<file path="config.mk">
export PLATFORM = ihp-sg13g2
export DESIGN_NAME = prime_search_ctrl
export DESIGN_NICKNAME = d
export VERILOG_FILES = /design/src/rtl/prime_search_pkg.sv /design/src/rtl/prime_candidate_gen.sv /design/src/rtl/prime_search_ctrl.sv
export SDC_FILE = /design/constraint.sdc
export NUM_CORES = 1
export LEC_CHECK = 0
export BUFFER_PORTS_ARGS = -buffer_cell sg13g2_buf_2
export CAP_MARGIN = 20
export CORE_AREA = 20 20 178 181
export CTS_CLUSTER_DIAMETER = 50
export DETAILED_ROUTE_END_ITERATION = 16
export DIE_AREA = 0 0 198 201
export PLACE_DENSITY = 0.54
export SETUP_SLACK_MARGIN = 0.4
export SYNTH_ARGS = -nofsm -noshare
export SYNTH_HDL_FRONTEND = slang
export SYNTH_SLANG_ARGS = --single-unit
</file>
<file path="constraint.sdc">
create_clock -name clk -period 1.88 [get_ports clk]
set_clock_uncertainty 0.2 [all_clocks]
set_input_delay 0.564 -clock clk [delete_from_list [all_inputs] [get_ports clk]]
set_output_delay 0.564 -clock clk [all_outputs]
set_load 0.01 [all_outputs]
</file>
<file path="src/rtl/prime_search_pkg.sv">
// Shared types and helpers for the prime search controller: FSM state
// encoding and the candidate stepping rule used by both RTL and models.
package prime_search_pkg;

    // Widest candidate the stepping helper can handle.
    localparam int CAND_MAX_W = 64;

    typedef enum logic [2:0] {
        IDLE    = 3'd0,
        MR_RST  = 3'd1,
        MR_GO   = 3'd2,
        MR_WAIT = 3'd3,
        NEXT    = 3'd4,
        FIN     = 3'd5
    } state_t;

    // Step an odd, full-length candidate by 2. When the all-ones value is
    // reached it wraps to 2^(width-1)+1 so the result stays full-length and odd.
    function automatic logic [CAND_MAX_W-1:0] next_candidate(
        input logic [CAND_MAX_W-1:0] cand,
        input int                    width
    );
        logic [CAND_MAX_W-1:0] mask;
        logic [CAND_MAX_W-1:0] res;
        if (width >= CAND_MAX_W) begin
            mask = {CAND_MAX_W{1'b1}};
        end else begin
            mask = (64'd1 << width) - 64'd1;
        end
        if ((cand & mask) == mask) begin
            res = (64'd1 << (width - 1)) | 64'd1;
        end else begin
            res = (cand + 64'd2) & mask;
        end
        return res;
    endfunction

endpackage

</file>
<file path="src/rtl/prime_candidate_gen.sv">
// Candidate register: loads an odd, full-length value from the seed and
// steps it by 2 (with wrap) on request. Its value drives mr_n directly.
module prime_candidate_gen
    import prime_search_pkg::*;
#(
    parameter int PRIME_WIDTH = 16
) (
    input  logic                   clk,
    input  logic                   rst_n,
    input  logic                   load,
    input  logic [PRIME_WIDTH-1:0] seed,
    input  logic                   step,
    output logic [PRIME_WIDTH-1:0] mr_n
);

    // MSB and LSB are forced high so every candidate is odd and full-length.
    localparam logic [PRIME_WIDTH-1:0] FORCE_MASK = {1'b1, {(PRIME_WIDTH-2){1'b0}}, 1'b1};

    logic [PRIME_WIDTH-1:0] cand_r;
    logic [PRIME_WIDTH-1:0] load_val_s;
    logic [PRIME_WIDTH-1:0] step_val_s;

    // Next-value candidates for the load and step paths.
    always_comb begin
        load_val_s = seed | FORCE_MASK;
        step_val_s = PRIME_WIDTH'(next_candidate(CAND_MAX_W'(cand_r), PRIME_WIDTH));
    end

    // Candidate register; load has priority over step.
    always_ff @(posedge clk or negedge rst_n) begin
        if (!rst_n) begin
            cand_r <= {PRIME_WIDTH{1'b0}};
        end else if (load) begin
            cand_r <= load_val_s;
        end else if (step) begin
            cand_r <= step_val_s;
        end else begin
            cand_r <= cand_r;
        end
    end

    assign mr_n = cand_r;

endmodule

</file>
<file path="src/rtl/prime_search_ctrl.sv">
// Sequencing controller for the Miller-Rabin primality unit: forms a
// candidate from the seed, tests it, steps by 2 on composite results and
// stops on a prime, on an exhausted try budget or on a watchdog expiry.
module prime_search_ctrl
    import prime_search_pkg::*;
#(
    parameter  int PRIME_WIDTH    = 16,
    parameter  int MAX_TRIES      = 256,
    parameter  int TIMEOUT_CYCLES = 65535,
    localparam int ATT_W          = $clog2(MAX_TRIES + 1)
) (
    input  logic                   clk,
    input  logic                   rst_n,
    input  logic                   start,
    input  logic [PRIME_WIDTH-1:0] seed,
    input  logic [1:0]             sec_param,
    output logic                   busy,
    output logic                   done,
    output logic                   found,
    output logic [PRIME_WIDTH-1:0] prime,
    output logic [ATT_W-1:0]       attempts,
    output logic                   timeout_err,
    output logic                   mr_rst,
    output logic                   mr_enable,
    output logic [PRIME_WIDTH-1:0] mr_n,
    output logic [1:0]             mr_security_parameter,
    input  logic                   mr_done,
    input  logic                   mr_is_prime
);

    localparam int               WD_W     = $clog2(TIMEOUT_CYCLES + 1);
    localparam logic [ATT_W-1:0] ATT_MAX  = ATT_W'(MAX_TRIES);
    localparam logic [WD_W-1:0]  WD_LIMIT = WD_W'(TIMEOUT_CYCLES - 1);

    state_t                 state_r;
    logic                   busy_r;
    logic                   done_r;
    logic                   found_r;
    logic [PRIME_WIDTH-1:0] prime_r;
    logic [ATT_W-1:0]       attempts_r;
    logic                   timeout_err_r;
    logic                   rst_pulse_r;
    logic                   mr_enable_r;
    logic [1:0]             sec_r;
    logic [WD_W-1:0]        wd_r;

    logic                   load_s;
    logic                   step_s;
    logic [PRIME_WIDTH-1:0] cand_s;

    assign load_s = (state_r == IDLE) && start;
    assign step_s = (state_r == NEXT);

    prime_candidate_gen #(
        .PRIME_WIDTH(PRIME_WIDTH)
    ) u_cand (
        .clk  (clk),
        .rst_n(rst_n),
        .load (load_s),
        .seed (seed),
        .step (step_s),
        .mr_n (cand_s)
    );

    // Search FSM with attempt counter, watchdog and result registers.
    // Pulse outputs are raised on entry to their state so each lasts one cycle.
    always_ff @(posedge clk or negedge rst_n) begin
        if (!rst_n) begin
            state_r       <= IDLE;
            busy_r        <= 1'b0;
            done_r        <= 1'b0;
            found_r       <= 1'b0;
            prime_r       <= {PRIME_WIDTH{1'b0}};
            attempts_r    <= {ATT_W{1'b0}};
            timeout_err_r <= 1'b0;
            rst_pulse_r   <= 1'b0;
            mr_enable_r   <= 1'b0;
            sec_r         <= 2'b00;
            wd_r          <= {WD_W{1'b0}};
        end else begin
            done_r      <= 1'b0;
            rst_pulse_r <= 1'b0;
            mr_enable_r <= 1'b0;
            case (state_r)
                IDLE: begin
                    if (start) begin
                        sec_r         <= sec_param;
                        attempts_r    <= {ATT_W{1'b0}};
                        found_r       <= 1'b0;
                        timeout_err_r <= 1'b0;
                        busy_r        <= 1'b1;
                        rst_pulse_r   <= 1'b1;
                        state_r       <= MR_RST;
                    end else begin
                        state_r <= IDLE;
                    end
                end
                MR_RST: begin
                    mr_enable_r <= 1'b1;
                    state_r     <= MR_GO;
                end
                MR_GO: begin
                    attempts_r <= attempts_r + ATT_W'(1);
                    wd_r       <= {WD_W{1'b0}};
                    state_r    <= MR_WAIT;
                end
                MR_WAIT: begin
                    // A verdict takes priority over a coincident watchdog expiry.
                    if (mr_done) begin
                        if (mr_is_prime) begin
                            prime_r <= cand_s;
                            found_r <= 1'b1;
                            done_r  <= 1'b1;
                            state_r <= FIN;
                        end else if (attempts_r == ATT_MAX) begin
                            found_r <= 1'b0;
                            done_r  <= 1'b1;
                            state_r <= FIN;
                        end else begin
                            state_r <= NEXT;
                        end
                    end else if (wd_r == WD_LIMIT) begin
                        timeout_err_r <= 1'b1;
                        found_r       <= 1'b0;
                        done_r        <= 1'b1;
                        state_r       <= FIN;
                    end else begin
                        wd_r <= wd_r + WD_W'(1);
                    end
                end
                NEXT: begin
                    rst_pulse_r <= 1'b1;
                    state_r     <= MR_RST;
                end
                FIN: begin
                    busy_r  <= 1'b0;
                    state_r <= IDLE;
                end
                default: begin
                    busy_r  <= 1'b0;
                    state_r <= IDLE;
                end
            endcase
        end
    end

    assign busy                  = busy_r;
    assign done                  = done_r;
    assign found                 = found_r;
    assign prime                 = prime_r;
    assign attempts              = attempts_r;
    assign timeout_err           = timeout_err_r;
    assign mr_enable             = mr_enable_r;
    assign mr_n                  = cand_s;
    assign mr_security_parameter = sec_r;
    // The primality unit is also held in reset while the controller is.
    assign mr_rst                = ~rst_n | rst_pulse_r;

endmodule

</file>
<file path="ihp-sg13g2_excerpts/config.mk">
# From ihp-sg13g2/config.mk (excerpt)
# The design's config.mk overrides what is set with ?=.
export DONT_USE_CELLS += \
sg13g2_lgcp_1 \
sg13g2_sighold \
sg13g2_slgcp_1 \
sg13g2_dfrbp_2
export MIN_ROUTING_LAYER    ?= Metal2
export MAX_ROUTING_LAYER    ?= Metal5
</file>
<file path="ihp-sg13g2_excerpts/tech.lef">
# From ihp-sg13g2/lef/sg13g2_tech.lef (excerpt)
LAYER Metal1
  TYPE ROUTING ;
  DIRECTION HORIZONTAL ;
  PITCH 0.42 ;
  WIDTH 0.16 ;
END Metal1
LAYER Metal2
  TYPE ROUTING ;
  DIRECTION VERTICAL ;
  PITCH 0.48 ;
  WIDTH 0.20 ;
END Metal2
LAYER Metal3
  TYPE ROUTING ;
  DIRECTION HORIZONTAL ;
  PITCH 0.42 ;
  WIDTH 0.20 ;
END Metal3
LAYER Metal4
  TYPE ROUTING ;
  DIRECTION VERTICAL ;
  PITCH 0.48 ;
  WIDTH 0.20 ;
END Metal4
LAYER Metal5
  TYPE ROUTING ;
  DIRECTION HORIZONTAL ;
  PITCH 0.42 ;
  WIDTH 0.20 ;
END Metal5
# From ihp-sg13g2/lef/sg13g2_stdcell.lef (excerpt)
SITE CoreSite
  CLASS CORE ;
  SIZE 0.48 BY 3.78 ;
END CoreSite
</file>
<file path="ihp-sg13g2_excerpts/setRC.tcl">
# From ihp-sg13g2/setRC.tcl (excerpt)
# kohm/um and pF/um, for estimates until the routed wires are extracted.
set_layer_rc -layer Metal2 -resistance 2.53519E-03 -capacitance 1.69121E-04
set_layer_rc -layer Metal3 -resistance 1.54329E-03 -capacitance 1.82832E-04
set_layer_rc -layer Metal4 -resistance 6.31424E-04 -capacitance 1.66454E-04
set_layer_rc -layer Metal5 -resistance 6.84051E-04 -capacitance 8.57431E-05
set_wire_rc -signal -resistance 2.07259E-03 -capacitance 1.73072E-04
set_wire_rc -clock -resistance 2.48603E-03 -capacitance 1.44812E-04
</file>
<file path="ihp-sg13g2_excerpts/cells.lib">
/* Parts of the Liberty data used for synthesis and timing (excerpt, values as in the source).
   Cells: for some kinds of gate, the type with the most instances after synthesis of the first run.
   Some cells of the worst setup path after layout of the first run are included. Some of that
   path's arcs have their delay table, in full. The other tables are samples, cut to their first
   index points. Other cells, attributes and tables are omitted. */
/* ihp-sg13g2/lib/sg13g2_stdcell_typ_1p20V_25C.lib */
library (sg13g2_stdcell_typ_1p20V_25C) {
  delay_model : table_lookup;
  capacitive_load_unit (1,pf);
  leakage_power_unit : "1pW";
  time_unit : "1ns";
  voltage_unit : "1V";
  nom_temperature : 25;
  nom_voltage : 1.2;
  operating_conditions (sg13g2_stdcell_typ_1p20V_25C) {
    process : 1;
    temperature : 25;
    voltage : 1.2;
  }
  power_lut_template (POWER_7x7ds1) {
    variable_1 : input_transition_time;
    variable_2 : total_output_net_capacitance;
  }
  lu_table_template (TIMING_DELAY_7x7ds1) {
    variable_1 : input_net_transition;
    variable_2 : total_output_net_capacitance;
  }
  power_lut_template (passive_POWER_7x1ds1) {
    variable_1 : input_transition_time;
  }
  cell (sg13g2_buf_16) {
    area : 45.36;
    pin (X) {
      direction : "output";
      function : "A";
      timing () {
        related_pin : "A";
        timing_sense : positive_unate;
        timing_type : combinational;
        cell_rise (TIMING_DELAY_7x7ds1) {
          index_1 ("0.0186, 0.0966, 0.174, 0.3294, 0.6408, 1.263, 2.5074");
          index_2 ("0.001, 0.3744, 0.624, 1.0368, 1.728, 2.88, 4.8");
          values ( \
            "0.0559696, 0.129942, 0.174003, 0.246122, 0.366899, 0.567565, 0.901839", \
            "0.09361, 0.168776, 0.212744, 0.284899, 0.405533, 0.606663, 0.940961", \
            "0.118026, 0.195208, 0.238981, 0.311206, 0.431669, 0.632459, 0.966917", \
            "0.153532, 0.234971, 0.278392, 0.350112, 0.470125, 0.670778, 1.00496", \
            "0.20233, 0.294003, 0.336776, 0.408536, 0.527923, 0.72739, 1.06152", \
            "0.267844, 0.375442, 0.419163, 0.490642, 0.60992, 0.808407, 1.14129", \
            "0.357741, 0.487835, 0.534002, 0.609052, 0.728364, 0.926306, 1.25873" \
          );
        }
      }
    }
    pin (A) {
      direction : "input";
      capacitance : 0.0170499;
    }
  }
  cell (sg13g2_buf_2) {
    area : 9.072;
    pin (X) {
      direction : "output";
      function : "A";
      timing () {
        related_pin : "A";
        timing_sense : positive_unate;
        timing_type : combinational;
        cell_fall (TIMING_DELAY_7x7ds1) {
          index_1 ("0.0186, 0.0966, 0.174, 0.3294, 0.6408, 1.263, 2.5074");
          index_2 ("0.001, 0.0468, 0.078, 0.1296, 0.216, 0.36, 0.6");
          values ( \
            "0.0610477, 0.122568, 0.157706, 0.215185, 0.311077, 0.470558, 0.736255", \
            "0.0973287, 0.160149, 0.195372, 0.252816, 0.348678, 0.508213, 0.773823", \
            "0.121182, 0.185907, 0.221283, 0.278717, 0.374545, 0.533945, 0.799671", \
            "0.154834, 0.224317, 0.259635, 0.317004, 0.4127, 0.572011, 0.837483", \
            "0.200369, 0.278554, 0.314848, 0.371552, 0.466412, 0.625818, 0.890958", \
            "0.25536, 0.348347, 0.386094, 0.442896, 0.537948, 0.696205, 0.961124", \
            "0.323575, 0.436744, 0.478766, 0.539276, 0.635419, 0.794093, 1.05872" \
          );
        }
      }
    }
    pin (A) {
      direction : "input";
      capacitance : 0.00261926;
    }
  }
  cell (sg13g2_dfrbpq_1) {
    area : 48.9888;
    cell_leakage_power : 510.516;
    pin (Q) {
      direction : "output";
      function : "IQ";
    }
    pin (CLK) {
      direction : "input";
      capacitance : 0.00276968;
      internal_power () {
        rise_power (passive_POWER_7x1ds1) {
          index_1 ("0.0186, 0.0966, 0.174");
          values ( \
            "0.0110468, 0.0106605, 0.0106869" \
          );
        }
      }
    }
    pin (D) {
      direction : "input";
      capacitance : 0.00141962;
    }
    pin (RESET_B) {
      direction : "input";
      capacitance : 0.00508666;
    }
    ff (IQ,IQN) {
      clear : "RESET_B'";
      clocked_on : "CLK";
      next_state : "D";
    }
  }
  cell (sg13g2_inv_1) {
    area : 5.4432;
    cell_leakage_power : 63.0032;
    pin (Y) {
      direction : "output";
      function : "!(A)";
    }
    pin (A) {
      direction : "input";
      capacitance : 0.00286745;
    }
  }
  cell (sg13g2_mux2_1) {
    area : 18.144;
    cell_leakage_power : 246.339;
    pin (X) {
      direction : "output";
      function : "(!S*A0)+(S*A1)";
      internal_power () {
        related_pin : "S";
        rise_power (POWER_7x7ds1) {
          index_1 ("0.0186, 0.0966");
          index_2 ("0.001, 0.0234, 0.039");
          values ( \
            "0.00907677, 0.00945737, 0.00948487", \
            "0.00898543, 0.00934673, 0.00940513" \
          );
        }
      }
    }
    pin (A0) {
      direction : "input";
      capacitance : 0.00278055;
    }
    pin (A1) {
      direction : "input";
      capacitance : 0.00288461;
    }
    pin (S) {
      direction : "input";
      capacitance : 0.00505031;
    }
  }
  cell (sg13g2_nand2_1) {
    area : 7.2576;
    cell_leakage_power : 81.2456;
    pin (Y) {
      direction : "output";
      function : "!(A*B)";
    }
    pin (A) {
      direction : "input";
      capacitance : 0.00288593;
    }
    pin (B) {
      direction : "input";
      capacitance : 0.00297812;
    }
  }
  cell (sg13g2_nand2b_1) {
    area : 9.072;
    pin (Y) {
      direction : "output";
      function : "!(!A_N*B)";
      timing () {
        related_pin : "B";
        timing_sense : negative_unate;
        timing_type : combinational;
        cell_fall (TIMING_DELAY_7x7ds1) {
          index_1 ("0.0186, 0.0966, 0.174, 0.3294, 0.6408, 1.263, 2.5074");
          index_2 ("0.001, 0.0234, 0.039, 0.0648, 0.108, 0.18, 0.3");
          values ( \
            "0.0378554, 0.132506, 0.196462, 0.302053, 0.478916, 0.773413, 1.26427", \
            "0.0611691, 0.167966, 0.232847, 0.338875, 0.515902, 0.81089, 1.30158", \
            "0.0754259, 0.198831, 0.266945, 0.37446, 0.551809, 0.846785, 1.33795", \
            "0.0940075, 0.24977, 0.326231, 0.441276, 0.622631, 0.918241, 1.40941", \
            "0.118875, 0.329258, 0.423382, 0.556032, 0.754215, 1.0608, 1.55492", \
            "0.15409, 0.447406, 0.570418, 0.737968, 0.97323, 1.31611, 1.83709", \
            "0.205912, 0.609021, 0.783527, 1.00924, 1.31097, 1.72908, 2.32408" \
          );
        }
      }
    }
    pin (A_N) {
      direction : "input";
      capacitance : 0.00224218;
    }
    pin (B) {
      direction : "input";
      capacitance : 0.00302537;
    }
  }
  cell (sg13g2_o21ai_1) {
    area : 9.072;
    cell_leakage_power : 126.64;
    pin (Y) {
      direction : "output";
      function : "!((A1+A2)*B1)";
    }
    pin (A1) {
      direction : "input";
      capacitance : 0.00337155;
    }
    pin (A2) {
      direction : "input";
      capacitance : 0.0033406;
    }
    pin (B1) {
      direction : "input";
      capacitance : 0.00320963;
    }
  }
}
</file>
---- Use of the excerpt's cells after synthesis of the first run ----
cells by type
  library cell                   number  area (µm²)
  dfrbpq_1                       68      3331.2
  o21ai_1                        36      326.6
  nand2_1                        30      217.7
  inv_1                          25      136.1
  mux2_1                         23      417.3
  nand2b_1                       8       72.6
  buf_2                          6       54.4
  types not in the excerpt (24)  148     1536.4
  total                          344     6092.4

---- Worst setup path after layout of the first run, arc by arc ----
With extracted wires. A load is pins plus wire; the timer also models wire resistance, so a delay can differ from the table's value at that load.
start of the path
  path type ............................... input port to output port
  arrival at the input port ............... 0.5640 ns
arc by arc
  library cell  arc     edges         input wire delay (ns)  slew at the input (ns)  fanout  load (pF)  arc delay (ns)
  buf_16        A to X  rise to rise  0.0003                 0.0007                  2       0.0064     0.0484
  nand2b_1      B to Y  rise to fall  0.0000                 0.0148                  1       0.0034     0.0467
  buf_2         A to X  fall to fall  0.0000                 0.0344                  1       0.0160     0.0885
end of the path
  arrival time ............................ 0.7484 ns
  required time ........................... 1.1160 ns
  path slack .............................. 0.3676 ns

==> results_dict.tcl, run 1 <==
set metrics [dict create \
    critical_path_class "input pin to output pin" \
    slowest_delay_ns 0.09 \
    cts_hold_buf 0 \
    synth.largest_area_cell "dfrbpq_1" \
    numCtsBuffers 17 \
    grt.overflow.total 0 \
    tap-cell-count 0 \
    seq_area_frac_synth_pct 54.7 \
    diodes 0 \
    drtIter0Drc 123 \
    min_period_ns 1.51 \
    nFillCells 1603 \
    clk_pin_slew_worst_paths_ns 0.03 \
    final_area_um2 7850 \
    avgSynthCellArea_um2 17.7 \
    syn_nets 367 \
    routed_wl_um 13100 \
    cellLeakagePower_nw 1080 \
    ir_worst_vdd_v 0.0157 \
    power_density_nw_per_um2 788 \
    synth_area_leaders "dfrbpq_1 (55%), mux2_1 (6.8%), o21ai_1 (5.4%)" \
    clkSinkCount 68 \
    status "complete, but fails checks" \
    wl_per_cell_um 27.7 \
    grt_pass1_wl_um 20400 \
    fin_util_pct 32.2 \
    cp_top_family "buffers and inverters" \
    cp-end-kind "output pin" \
    synthTopCellsByCount "dfrbpq_1 (68), o21ai_1 (36), nand2_1 (30)" \
    max_freq_mhz 661 \
    ys_types 31 \
    htree_levels 4 \
    clockBufferDepth 2 \
    synthMostInstantiatedCell "dfrbpq_1" \
    layout-drive-gt1-share_pct 24.4 \
    yosys_register_bits 68 \
    worstPathCellList "buf_16 > nand2b_1 > buf_2" \
    grt_usage_pct 4.55 \
    slowest_stage "buf_2" \
    via_per_inst 6.04 \
    portBuffers 69 \
    post-route-period-util_pct 80.4 \
    area_growth_pct 28.9 \
    holdWs_ns 0.0920 \
    synth_area_um2 6090 \
    place_area_um2 6850 \
    drc 0 \
    tightest_slew_ns 0.301 \
    grt_max_degree 17 \
    root_buffer "buf_8" \
    worstPathRequired_ns 1.12 \
    synth_top_area_share_pct 54.7 \
    nets 485 \
    die_area_um2 39800 \
    fin_tns_setup_ns 0 \
    ant_nets 0 \
    finalMaxSlewViolations 0 \
    rsz0062_at_grt "true" \
    gp_congestion 0.532 \
    synthFlopType "dfrbpq_1" \
    die_x_um 198 \
    hold_class "register to register" \
    drt_pass1_iterations 4 \
    drv_fanout 1 \
    slew_headroom_pct 88.0 \
    violations "fanout limit" \
    antenna_found_initial 0 \
    first_global_vias 2975 \
    clock_latency_ns 0.29 \
    vias 2850 \
    num_io_pins 72 \
    crit_arrival_ns 0.75 \
    dp_hpwl_um 10100 \
    core_area_um2 24400 \
    finalSetupViolations 0 \
    rows 41 \
    initial_utilization_pct 25.0 \
    synth_warnings 1 \
    synth_cells 344 \
    finalHoldViolCount 0 \
    path_buf_inv 2 \
    max_cap_viol_count 0 \
    die_h_um 201 \
    start_kind "input pin" \
    cp_max_fo 2 \
    cts_tree "built" \
]
power by group:
group	switching, W	internal, W	total [W]
clock	0.000523	0.00129	0.00181
sequential	0.000334	0.00265	0.00299
combinational	0.000714	0.000672	0.00139
total	0.00157	0.00461	0.00618
path summary, 6_finish.rpt:
kind / from / to / slack, ns / cells after the start
setup / recovery: rst_n / mr_rst / 0.37 / 3
max in group asynchronous: rst_n / wd_r[9]$_DFFE_PN0P_ / 0.42 / 5
hold / removal: busy$_DFFE_PN0P_ / busy$_DFFE_PN0P_ / 0.09 / 2
setup reg to reg: wd_r[0]$_DFFE_PN0P_ / wd_r[4]$_DFFE_PN0P_ / 0.46 / 6
hold reg to reg: busy$_DFFE_PN0P_ / busy$_DFFE_PN0P_ / 0.09 / 2
min in group asynchronous: rst_n / prime[9]$_DFFE_PN0P_ / 0.45 / 2
worst min-delay path, cell delays in order, from the launching register on:
cell and delay, ns:
dfrbpq_1 0.18, nand2_1 0.04, o21ai_1 0.04
sequential cells by signal (all words and copies together) (netlist names):
signal / cells
timeout_err: 1
found: 1
u_cand.mr_n: 16
mr_security_parameter: 2
busy: 1
attempts: 9
rst_pulse_r: 1
state_r: 3
done: 1
prime: 16
mr_enable: 1
wd_r: 16
stage by stage:
stage	setup WS, ns	cells	power, W
after CTS	0.348	466	0.00622
after floorplan	0.437	344	0.00371
after global placement	0.204	433	0.00433
after global routing	0.341	472	0.00650
final	0.368	472	0.00618
after detailed placement	0.186	433	0.00435
layer usage:
metal	vias up	track usage [%]	wire, µm
Metal1	1525	-	-
Metal4	0	0	190
Metal5	-	0	0
Metal3	51	7.30	5870
Metal2	1274	11.4	7030
what timing repair did:
item                                    in CTS  in global routing
endpoints found under the setup margin      28                 31
resized for setup                            8                 12
pin swaps                                    2                  6
setup buffers                                4                  6
gates cloned                                 0                  0
kinds of logic (layout without fill, tap and decap cells):
family          after synthesis  count (layout)  synth area share, %
simple gates                134             134                 20.2
xor+xnor                     12              12                 2.86
mux                          23              23                 6.85
compound gates               71              71                 11.4
buf+inv                      36             164                 3.99
flops                        68              68                 54.7
cells in the final DEF (no fill, tap or decap), drive strengths merged:
cell type    n
or2          3
nand2       31
nand2b       8
nand3       19
and3         4
buf        127
o21ai       36
or4          1
nor3        13
dfrbpq      68
a22oi       10
xor2         7
xnor2        5
and4         3
mux2        23
nor2        21
a21o         8
nor2b        1
nand4       12
a21oi       17
nor4         8
nand3b       4
inv         37
and2         6
cell type report:
| type | count | area (µm²) | area share, % |
|---|---|---|---|
| sequential | 68 | 3340 | 42.5 |
| multi-input combinational | 240 | 2550 | 32.4 |
| timing repair buffer | 110 | 1010 | 12.9 |
| clock buffer | 17 | 749 | 9.54 |
| inverter | 25 | 136 | 1.73 |
| clock inverter | 12 | 65.3 | 0.832 |
Note: power is estimated with default switching activity, not from simulation.
==> run 2: changes to the inputs <==
==> constraint.sdc (replaced) <==
create_clock -name clk -period 1.4 [get_ports clk]
set_clock_uncertainty 0.2 [all_clocks]
set_input_delay 0.42 -clock clk [delete_from_list [all_inputs] [get_ports clk]]
set_output_delay 0.42 -clock clk [all_outputs]
set_load 0.01 [all_outputs]
==> results_dict.tcl, run 2 (synthesis gave the netlist of run 1 again) <==
set metrics [dict create \
    routed_wl_um 16300 \
    layout-drive-gt1-share_pct 39.2 \
    status "complete, but fails checks" \
    grt_usage_pct 5.36 \
    critical_path_class "register to register" \
    ff_latch_area_um2 3390 \
    gp_congestion 0.531 \
    first_global_vias 3568 \
    numCtsBuffers 17 \
    portBuffers 69 \
    cts_hold_buf 0 \
    nets 637 \
    nFillCells 1444 \
    core_area_um2 24400 \
    grt.overflow.total 0 \
    die_x_um 198 \
    finalSetupViolations 0 \
    tap-cell-count 0 \
    drt_pass1_iterations 4 \
    fin_tns_setup_ns 0 \
    max_freq_mhz 722 \
    violations "fanout limit" \
    ir_worst_vdd_v 0.0161 \
    diodes 0 \
    max_cap_viol_count 0 \
    via_per_inst 5.57 \
    final_area_um2 10400 \
    clock_latency_ns 0.29 \
    area_growth_pct 70.5 \
    initial_utilization_pct 25.0 \
    multi_input_area_um2 2760 \
    finalHoldViolCount 0 \
    antenna_found_initial 0 \
    drtIter0Drc 173 \
    rsz0062_at_grt "true" \
    holdWs_ns 0.0868 \
    clkSinkCount 68 \
    worstPathRequired_ns 1.34 \
    dp_hpwl_um 10600 \
    tightest_slew_ns 0.266 \
    crit_arrival_ns 1.33 \
    finalNonFillerCells 627 \
    rows 41 \
    grt_max_degree 17 \
    cellLeakagePower_nw 976 \
    finalMaxSlewViolations 0 \
    placed_cells_incl_taps 479 \
    drv_fanout 1 \
    power_density_nw_per_um2 1010 \
    cp-end-kind "register" \
    root_buffer "buf_8" \
    cp_max_fo 4 \
    vias 3491 \
    ant_nets 0 \
    htree_levels 4 \
    clk_pin_slew_worst_paths_ns 0.03 \
    wl_per_cell_um 26.1 \
    slew_headroom_pct 89.4 \
    drc 0 \
    grt_pass1_wl_um 24100 \
    finalPower_w 0.0105 \
    min_period_ns 1.39 \
    hold_class "input pin to register" \
    num_io_pins 72 \
    cts_tree "built" \
    die_h_um 201 \
    die_area_um2 39800 \
    start_kind "register" \
    place_area_um2 7340 \
    final_common_cell "buf_1" \
    layout_common_cells "buf_1 (127), buf_2 (70), buf_8 (61)" \
    post-route-period-util_pct 99.0 \
    clockBufferDepth 2 \
]
[run 2: cell types whose count changed in the layout (fill, tap and decap cells not counted), sizes merged]
cell / before / now
buf: 127 / 282
[run 2: cell type report]
type                            instances  area share, %
Multi-Input combinational cell        240           26.6
Sequential cell                        68           32.7
Timing Repair Buffer                  262           31.3
Inverter                               25           1.41
Clock buffer                           20           7.42
Clock inverter                         12          0.629
[run 2: final timing paths]
check	startpoint	to	slack, ns	depth (start not counted)
setup / recovery	state_r[0]$_DFFE_PN0P_	u_cand.mr_n[11]$_DFFE_PN0P_	0.01	6
hold / removal	seed[7]	u_cand.mr_n[7]$_DFFE_PN0P_	0.09	3
setup reg to reg	state_r[0]$_DFFE_PN0P_	u_cand.mr_n[11]$_DFFE_PN0P_	0.01	6
hold reg to reg	prime[15]$_DFFE_PN0P_	prime[15]$_DFFE_PN0P_	0.12	1
max in group asynchronous	rst_n	wd_r[6]$_DFFE_PN0P_	0.45	3
min in group asynchronous	rst_n	attempts[4]$_DFFE_PN0P_	0.22	2
[run 2: where the power goes]
part | total, W | internal (W) | switching [W]
Clock | 0.00248 | 0.00176 | 0.000720
Sequential | 0.00390 | 0.00361 | 0.000290
Combinational | 0.00414 | 0.00246 | 0.00168
Total | 0.0105 | 0.00782 | 0.00269
[run 2: what timing repair did]
item / CTS / global route
gates resized for setup: 135 / 59
pin swaps: 43 / 32
endpoints found under the setup margin: 137 / 130
setup buffers: 88 / 28
hold endpoints to repair: 0 / 0
[run 2: through the flow]
stage / utilization [%] / worst slack, ns
2_1_floorplan: - / 0.0654
4_1_cts: 40.1 / 0.0201
6_report: 42.6 / 0.0142
3_5_place_dp: 30.1 / 0.00328
3_3_place_gp: 30.1 / 0.00384
5_1_grt: 42.6 / -0.0615
[run 2: worst max-delay path, cell delays in order, from the launching register on]
cell,delay (ns)
dfrbpq_2,0.20
or2_2,0.14
nor4_2,0.17
buf_8,0.12
nand4_1,0.12
xor2_1,0.15
o21ai_1,0.14
[run 2: routing by layer]
| layer | vias up | wire length (µm) | track usage, % |
|---|---|---|---|
| Metal5 | - | 0 | 0 |
| Metal4 | 0 | 316 | 0.0569 |
| Metal3 | 62 | 6920 | 8.44 |
| Metal2 | 1593 | 9110 | 13.6 |
| Metal1 | 1836 | - | - |
==> run 3: changes to the inputs <==
--- a/config.mk
+++ b/config.mk
@@ -12,7 +12,7 @@
 export DETAILED_ROUTE_END_ITERATION = 16
 export DIE_AREA = 0 0 198 201
 export PLACE_DENSITY = 0.54
-export SETUP_SLACK_MARGIN = 0.4
+export SETUP_SLACK_MARGIN = 0.15
 export SYNTH_ARGS = -nofsm -noshare
 export SYNTH_HDL_FRONTEND = slang
 export SYNTH_SLANG_ARGS = --single-unit
==> results_dict.tcl, run 3 (synthesis gave the netlist of run 1 again) <==
set metrics [dict create \
    tap-cell-count 0 \
    ant_nets 0 \
    dp_hpwl_um 10600 \
    ff_latch_area_um2 3390 \
    violations "fanout limit, setup timing" \
    via_per_inst 5.68 \
    die_x_um 198 \
    fin_util_pct 39.9 \
    drt_pass1_iterations 4 \
    core_area_um2 24400 \
    rsz0062_at_grt "true" \
    grt_usage_pct 4.92 \
    hold_depth 3 \
    numCtsBuffers 17 \
    clockBufferDepth 2 \
    wl_metal3_um 6380 \
    rows 41 \
    layout-drive-gt1-share_pct 37.3 \
    wl_metal4_um 441 \
    finalPower_w 0.00985 \
    hp-start "seed[7]" \
    vias 3333 \
    top_layer "Metal4" \
    reg2reg_to "wd_r[14]$_DFFE_PN0P_" \
    area_growth_pct 59.7 \
    power_density_nw_per_um2 1010 \
    portBuffers 69 \
    cellLeakagePower_nw 1000 \
    drtIter0Drc 155 \
    tightest_slew_ns 0.289 \
    clock_latency_ns 0.30 \
    multi_input_area_um2 2670 \
    layout_common_cells "buf_1 (95), buf_2 (72), buf_8 (52)" \
    slew_headroom_pct 88.5 \
    worstPathRequired_ns 1.36 \
    max_freq_mhz 700 \
    ir_worst_vdd_v 0.0102 \
    nets 597 \
    grt_pass1_wl_um 22100 \
    root_buffer "buf_8" \
    gp_congestion 0.534 \
    clkSinkCount 68 \
    layout_setup_ws_ns -0.0285 \
    r2r_cells 7 \
    fin_tns_setup_ns -0.0794 \
    min_period_ns 1.43 \
    wl_per_cell_um 25.4 \
    clk_pin_slew_worst_paths_ns 0.03 \
    nFillCells 1509 \
    die_h_um 201 \
    finalSetupViolations 5 \
    crit_arrival_ns 1.39 \
    max_cap_viol_count 0 \
    cts_tree "built" \
    start_kind "register" \
    post-route-period-util_pct 102 \
    status "complete, but fails checks" \
    drv_fanout 1 \
    first_global_vias 3311 \
    worstHoldEndpoint "u_cand.mr_n[7]$_DFFE_PN0P_" \
    r2r_start "wd_r[9]$_DFFE_PN0P_" \
    diodes 0 \
    drc 0 \
    htree_levels 4 \
    num_io_pins 72 \
    r2r_setup_slack_ns -0.03 \
    cts_hold_buf 0 \
    cp-end-kind "register" \
    antenna_found_initial 0 \
    finalHoldViolCount 0 \
    placed_cells_incl_taps 487 \
    cp_max_fo 8 \
    die_area_um2 39800 \
    grt_max_degree 17 \
    grt.overflow.total 0 \
    final_common_cell "buf_1" \
    critical_path_class "register to register" \
    initial_utilization_pct 25.0 \
    finalNonFillerCells 587 \
    routed_wl_um 14900 \
    finalMaxSlewViolations 0 \
    wl_metal2_um 8110 \
    hold_class "input pin to register" \
]
[run 3: cell types whose count changed in the layout (fill, tap and decap cells not counted), moves of 3 or more]
cell | previous run | this run
nor2_2 | 12 | 8
buf_4 | 2 | 5
nand2_1 | 18 | 21
nor2_1 | 9 | 13
buf_8 | 61 | 52
buf_16 | 22 | 18
buf_1 | 127 | 95
a21oi_1 | 8 | 13
nand2_2 | 13 | 10
a21oi_2 | 9 | 4
[run 3: what timing repair did]
item | CTS | global route
setup buffers | 39 | 29
resized for setup | 79 | 68
pin swaps | 13 | 30
endpoints found under the setup margin | 67 | 88
[run 3: layout make-up]
cell class | count | share of cell area, %
repair buffers | 222 | 27.6
clock inverters | 12 | 0.671
clock buffers | 20 | 7.93
multi-input cells | 240 | 27.4
inverters | 25 | 1.45
flip-flops and latches | 68 | 34.9
[run 3: critical path, cell delays in order, from the launching register on]
cell and delay (ns):
dfrbpq_2 0.18, nand3_1 0.16, or4_1 0.27, o21ai_1 0.10, buf_4 0.14, buf_2 0.10
a21oi_2 0.06, o21ai_1 0.09
[run 3: worst max-delay path by stage]
stage	depth (start not counted)	endpoint	start	slack, ns
6_report	7	wd_r[14]$_DFFE_PN0P_	wd_r[9]$_DFFE_PN0P_	-0.03
5_1_grt	8	u_cand.mr_n[15]$_DFFE_PN0P_	state_r[2]$_DFFE_PN0P_	-0.11
4_1_cts	7	wd_r[14]$_DFFE_PN0P_	wd_r[8]$_DFFE_PN0P_	0.01
3_5_place_dp	7	wd_r[14]$_DFFE_PN0P_	wd_r[13]$_DFFE_PN0P_	-0.06
3_3_place_gp	6	wd_r[10]$_DFFE_PN0P_	wd_r[13]$_DFFE_PN0P_	-0.02
2_1_floorplan	6	u_cand.mr_n[11]$_DFFE_PN0P_	state_r[2]$_DFFE_PN0P_	0.07
[run 3: metrics by stage]
step	hold WS [ns]	setup WS [ns]	area (µm²)
after global placement	0.100	-0.0217	7400
after global routing	0.0691	-0.115	9730
after floorplan	0.0835	0.0654	6180
final	0.0899	-0.0285	9730
after detailed placement	0.100	-0.0560	7400
after CTS	0.0782	0.0113	9060
[run 3: metal layers]
metal,track usage [%],up-vias
Metal5,0,-
Metal1,-,1751
Metal4,0,0
Metal2,12.1,1508
Metal3,8.01,74
[run 3: power breakdown]
part	internal (W)	switching, W
logic	0.00201	0.00143
registers	0.00361	0.000319
clock network	0.00176	0.000725
total	0.00737	0.00248
